## config.mk

```make
export PLATFORM = ihp-sg13g2
export DESIGN_NAME = pattern_detector_param
export DESIGN_NICKNAME = d
export VERILOG_FILES = /design/src/rtl/pattern_detector_pkg.sv /design/src/rtl/sat_counter.sv /design/src/rtl/pattern_detector_param.sv
export SDC_FILE = /design/constraint.sdc
export NUM_CORES = 1
export LEC_CHECK = 0
export BUFFER_PORTS_ARGS = -buffer_cell sg13g2_buf_2
export CAP_MARGIN = 20
export CORE_ASPECT_RATIO = 1.75
export CORE_MARGIN = 30
export CORE_UTILIZATION = 25
export CTS_BUF_LIST = sg13g2_buf_16
export CTS_CLUSTER_SIZE = 6
export DETAILED_ROUTE_END_ITERATION = 10
export PLACE_DENSITY = 0.44
export SYNTH_ARGS = -nofsm -noshare
export SYNTH_HDL_FRONTEND = slang
export SYNTH_HIERARCHICAL = 1
export SYNTH_SLANG_ARGS = --single-unit
```

## constraint.sdc

```tcl
create_clock -name clk -period 2.1 [get_ports clk]
set_clock_uncertainty 0.1 [all_clocks]
set_input_delay 0.42 -clock clk [delete_from_list [all_inputs] [get_ports clk]]
set_output_delay 0.42 -clock clk [all_outputs]
set_load 0.02 [all_outputs]
```

## src/rtl/pattern_detector_pkg.sv

```systemverilog
// Shared definitions for the serial pattern detector: FSM state encodings
// and default widths used by the top and its counter.
package pattern_detector_pkg;

    localparam int PAT_W_DEF = 4;
    localparam int CNT_W_DEF = 8;

    localparam logic [1:0] ST_FILL  = 2'd0;
    localparam logic [1:0] ST_HUNT  = 2'd1;
    localparam logic [1:0] ST_MATCH = 2'd2;

endpackage

```

## src/rtl/sat_counter.sv

```systemverilog
// Saturating up-counter with a synchronous clear that takes priority over
// the increment.
module sat_counter
    import pattern_detector_pkg::*;
#(
    parameter int CNT_W = CNT_W_DEF
) (
    input  logic             clk,
    input  logic             rst,
    input  logic             clr,
    input  logic             inc,
    output logic [CNT_W-1:0] cnt
);

    localparam logic [CNT_W-1:0] CNT_MAX = {CNT_W{1'b1}};

    logic [CNT_W-1:0] cnt_r;

    // Count register: clear beats increment, increment stops at all-ones.
    always_ff @(posedge clk or negedge rst) begin
        if (!rst) begin
            cnt_r <= {CNT_W{1'b0}};
        end else if (clr) begin
            cnt_r <= {CNT_W{1'b0}};
        end else if (inc && (cnt_r != CNT_MAX)) begin
            cnt_r <= cnt_r + CNT_W'(1);
        end else begin
            cnt_r <= cnt_r;
        end
    end

    assign cnt = cnt_r;

endmodule

```

## src/rtl/pattern_detector_param.sv

```systemverilog
// Serial pattern detector: shifts qualified bits into a history register and
// flags (Moore, one cycle late) when the history equals a loadable pattern.
module pattern_detector_param
    import pattern_detector_pkg::*;
#(
    parameter int               PAT_W   = PAT_W_DEF,
    parameter logic [PAT_W-1:0] PAT_RST = 4'b0110,
    parameter int               CNT_W   = CNT_W_DEF
) (
    input  logic             clk,
    input  logic             rst,
    input  logic             i,
    input  logic             i_vld,
    input  logic             pat_ld,
    input  logic [PAT_W-1:0] pat_in,
    input  logic             ovl,
    input  logic             cnt_clr,
    output logic             o,
    output logic [CNT_W-1:0] match_cnt
);

    localparam int                FILL_W    = $clog2(PAT_W + 1);
    localparam logic [FILL_W-1:0] FILL_FULL = FILL_W'(PAT_W);

    logic [1:0]        state_r;
    logic [1:0]        state_nx_s;
    logic [FILL_W-1:0] fill_r;
    logic [FILL_W-1:0] fill_nx_s;
    logic [FILL_W-1:0] fill_inc_s;
    logic [PAT_W-1:0]  hist_r;
    logic [PAT_W-1:0]  hist_nx_s;
    logic [PAT_W-1:0]  hist_shift_s;
    logic [PAT_W-1:0]  pat_r;
    logic [PAT_W-1:0]  pat_nx_s;
    logic              o_r;
    logic              accept_s;
    logic              match_s;

    // A pattern load swallows any bit presented on the same edge.
    assign accept_s     = i_vld & ~pat_ld;
    assign hist_shift_s = {hist_r[PAT_W-2:0], i};
    assign fill_inc_s   = (fill_r == FILL_FULL) ? FILL_FULL : fill_r + FILL_W'(1);
    assign match_s      = accept_s && (hist_shift_s == pat_r) && (fill_inc_s == FILL_FULL);

    // Next-state logic; idle cycles hold everything, including MATCH.
    always_comb begin
        state_nx_s = state_r;
        fill_nx_s  = fill_r;
        hist_nx_s  = hist_r;
        pat_nx_s   = pat_r;
        if (pat_ld) begin
            pat_nx_s   = pat_in;
            hist_nx_s  = {PAT_W{1'b0}};
            fill_nx_s  = {FILL_W{1'b0}};
            state_nx_s = ST_FILL;
        end else if (accept_s) begin
            hist_nx_s = hist_shift_s;
            if (match_s) begin
                state_nx_s = ST_MATCH;
                // Non-overlapping mode demands a full set of fresh bits.
                fill_nx_s  = ovl ? fill_inc_s : {FILL_W{1'b0}};
            end else begin
                state_nx_s = (fill_inc_s == FILL_FULL) ? ST_HUNT : ST_FILL;
                fill_nx_s  = fill_inc_s;
            end
        end else begin
            state_nx_s = state_r;
        end
    end

    // Detector state registers; o is registered from the next state.
    always_ff @(posedge clk or negedge rst) begin
        if (!rst) begin
            state_r <= ST_FILL;
            fill_r  <= {FILL_W{1'b0}};
            hist_r  <= {PAT_W{1'b0}};
            pat_r   <= PAT_RST;
            o_r     <= 1'b0;
        end else begin
            state_r <= state_nx_s;
            fill_r  <= fill_nx_s;
            hist_r  <= hist_nx_s;
            pat_r   <= pat_nx_s;
            o_r     <= (state_nx_s == ST_MATCH);
        end
    end

    assign o = o_r;

    sat_counter #(
        .CNT_W (CNT_W)
    ) u_cnt (
        .clk (clk),
        .rst (rst),
        .clr (cnt_clr),
        .inc (match_s),
        .cnt (match_cnt)
    );

endmodule

```

==> impl_metrics.toml <==
[pwr]
switching_share_pct = 14.44
ir_drop_uv = 4508
leakagePower_nw = 309.6
power_frac_seq_pct = 51.8
clockPowerShare_pct = 44.6
p_int_mw = 0.9228
switching_power_mw = 0.1559
pwr_density_cell_nw_per_um2 = 478.0
power_frac_comb_pct = 3.5

[cts]
cts_root_buf = "buf_16"
clock_path_buffers = 2
cts.clk_slew.worst_paths_ps = 20
postCtsSetupRepairBufs = 0
cts_resized = 0
clock_sinks = 21
hold_buffers = 0
cts_tree = "done"
numCtsBuffers = 5
clkLatencyLatePin_ps = 130
h-tree-depth = 2

[setup_path]
cp_slowest_stage_delay_ps = 260
crit_path_max_fanout = 4
worstPathCellList = "buf_2 -> xnor2_1 -> nand4_1 -> nor3_2 -> nand4_1 -> a21oi_2 -> nand2_2 -> mux2_1"
crit_path_end_kind = "flip-flop"
setup.worst_path.class = "in2reg"
crit_top_cell = "nand4_1"
crit_required_ps = 2020
critical_path.slowest_cell = "nand4_1"
cp_data_arrival_time_ps = 1520
worstSetupStartpointType = "primary input"

[grt]
overflow = 0
grt_pass1_vias = 824
antenna_found_initial = 0
grt_max_degree = 9
grt_pass1_wl_microns = 5407
grtUsageTotal_pct = 2.356

[routing]
viasPerCell = 5.909
antenna_left = 0
routed_wl_microns = 3416
wl_metal4_microns = 10
via_count = 780
wl_per_cell_microns = 25.88
dr.pass1.iters = 4
wl_metal3_microns = 1532
drt-initial-drc-count = 34
wl_metal2_microns = 1873
drc = 0

[timing]
finalSetupTns_ps = 0
hold_violations = 0
fin_crit_ps = 1605
relSlewSlack_pct = 90.49
fin_ws_ps = 494.9
setup_violations = 0
max_slew.worst_pin.slew_ps = 238.4
drv_fanout = 0
rsz0062_at_grt = "no"
report.final.slew_viol_count = 0
holdWs_ps = 195.2
fmax_mhz = 623.0
timing.final.crit_share_pct = 76.43

[synthesis]
syn_nets = 112
synth.cell_area_sq_um = 1829
synthDistinctLibCells = 25
yosys_warnings = 4
postSynthAreaPerCell_sq_um = 18.11
synth-seq-area-share_pct = 56.25
ys_ff_latch = 21
synthCells = 101

[layout]
fin_cells = 132
antenna_cells = 0
final_cell_area_sq_um = 2257
syn_to_final_growth_pct = 23.41
layout.nets = 142
drive_above_1_share_pct = 21.97

[die]
initial_utilization_pct = 25.94
core-area_sq_um = 7051
taps = 0
dieHeight_microns = 173.1
io_pins = 20
die_w_microns = 124.7
dieArea_sq_um = 21580
num_rows = 29

[placed_design]
hpwl_microns = 2722
portBuffers = 19
pre_cts_slack_ps = 362.9
place_congestion = 0.4991
dp_cells = 124
dpl_cell_area_sq_um = 2014

[hold_path]
hold_class = "reg2reg"

[run_status]
status = "finished, final reports clean"

[flow_run]
cap_violations = 0
-- routing by layer --
| layer | vias up | share of wire (%) | global-route usage (%) |
|---|---|---|---|
| Metal2 | 353 | 55 | 5.743 |
| Metal1 | 423 | - | - |
| Metal4 | 0 | 0.29 | 0 |
| Metal5 | - | 0 | 0 |
| Metal3 | 4 | 45 | 3.874 |
-- cell families (layout without fill, tap and decap cells) --
group / count (synthesis) / count (layout) / synth area share, %
compound gates: 14 / 14 / 7.339
xor+xnor: 7 / 7 / 5.556
buf+inv: 4 / 35 / 2.282
flops: 21 / 21 / 56.25
mux: 4 / 4 / 3.968
simple gates: 51 / 51 / 24.60
-- cell usage in the layout (no fill, tap or decap), types with 4 or more instances in the layout --
cell type,instances
dfrbpq_1,21
nor2_1,13
a21oi_1,11
inv_1,5
mux2_1,4
nor3_1,5
buf_16,5
buf_1,6
buf_2,19
nand2_1,9
nand2b_1,8
xnor2_1,4
-- power groups by stage --
| stage | Clock [mW] | Combinational, mW | Sequential, mW |
|---|---|---|---|
| after CTS | 0.487 | 0.0389 | 0.560 |
| final | 0.481 | 0.0382 | 0.559 |
| after detailed placement | 0 | 0.0386 | 0.563 |
| after global placement | 0 | 0.0385 | 0.563 |
| after floorplan | 0 | 0.0215 | 0.562 |
| after global routing | 0.498 | 0.0425 | 0.561 |
-- final cells by class --
class | count | area (sq um)
fillers | 483 | 4794
repair buffers | 25 | 215.9
inverters | 2 | 10.89
clock buffers | 5 | 226.8
multi-input cells | 76 | 758.4
flip-flops and latches | 21 | 1029
clock inverters | 3 | 16.33
-- final timing paths --
path                                  startpoint  depth (start not counted)                       end  slack (ps)
max in group asynchronous                    rst                          2      pat_r[0]$_DFFE_PN0P_        1180
min in group asynchronous                    rst                          1  u_cnt/cnt[2]$_DFFE_PN0P_         420
hold reg to reg             state_r[1]$_DFF_PN0_                          2      state_r[1]$_DFF_PN0_         200
setup / recovery                               i                          8  u_cnt/cnt[4]$_DFFE_PN0P_         490
setup reg to reg           hist_r[0]$_DFFE_PN0P_                          7  u_cnt/cnt[4]$_DFFE_PN0P_         630
hold / removal              state_r[1]$_DFF_PN0_                          2      state_r[1]$_DFF_PN0_         200
-- cells in the mapped netlist --
| cell type | number | area share [%] |
|---|---|---|
| a21oi_1 | 11 | 5.5 |
| a21oi_2 | 1 | 0.79 |
| a22oi_1 | 1 | 0.59 |
| and2_1 | 3 | 1.5 |
| and4_1 | 1 | 0.79 |
| buf_1 | 1 | 0.40 |
| buf_8 | 1 | 1.3 |
| dfrbpq_1 | 21 | 56 |
| inv_1 | 2 | 0.60 |
| mux2_1 | 4 | 4.0 |
| nand2_1 | 9 | 3.6 |
| nand2_2 | 1 | 0.60 |
| nand2b_1 | 8 | 4.0 |
| nand3_1 | 2 | 0.99 |
| nand4_1 | 2 | 1.2 |
| nor2_1 | 13 | 5.2 |
| nor2b_1 | 2 | 0.99 |
| nor2b_2 | 2 | 1.4 |
| nor3_1 | 5 | 2.5 |
| nor3_2 | 1 | 0.89 |
| nor4_1 | 1 | 0.60 |
| o21ai_1 | 1 | 0.50 |
| or2_1 | 1 | 0.50 |
| xnor2_1 | 4 | 3.2 |
| xor2_1 | 3 | 2.4 |
-- flip-flops by register name, summed over array words and instances (netlist names) --
name       flops
fill_r         3
hist_r         3
o              1
pat_r          4
state_r        2
u_cnt/cnt      8
-- per-stage QoR --
step	power [mW]	util (%)
CTS	1.085	32.01
finish	1.079	32.01
detailed placement	0.6019	28.56
global route	1.101	32.01
floorplan	0.5836	-
global placement	0.6018	28.56
-- worst max-delay path: cells and delay by family --
family / cells / cell delay, ps
and+or+nand+nor: 4 / 670
buffers and inverters: 1 / 60
muxes: 1 / 130
AOI/OAI and AO/OA: 1 / 160
xor gates and xnor gates: 1 / 90
(Power assumes the default switching activity.)
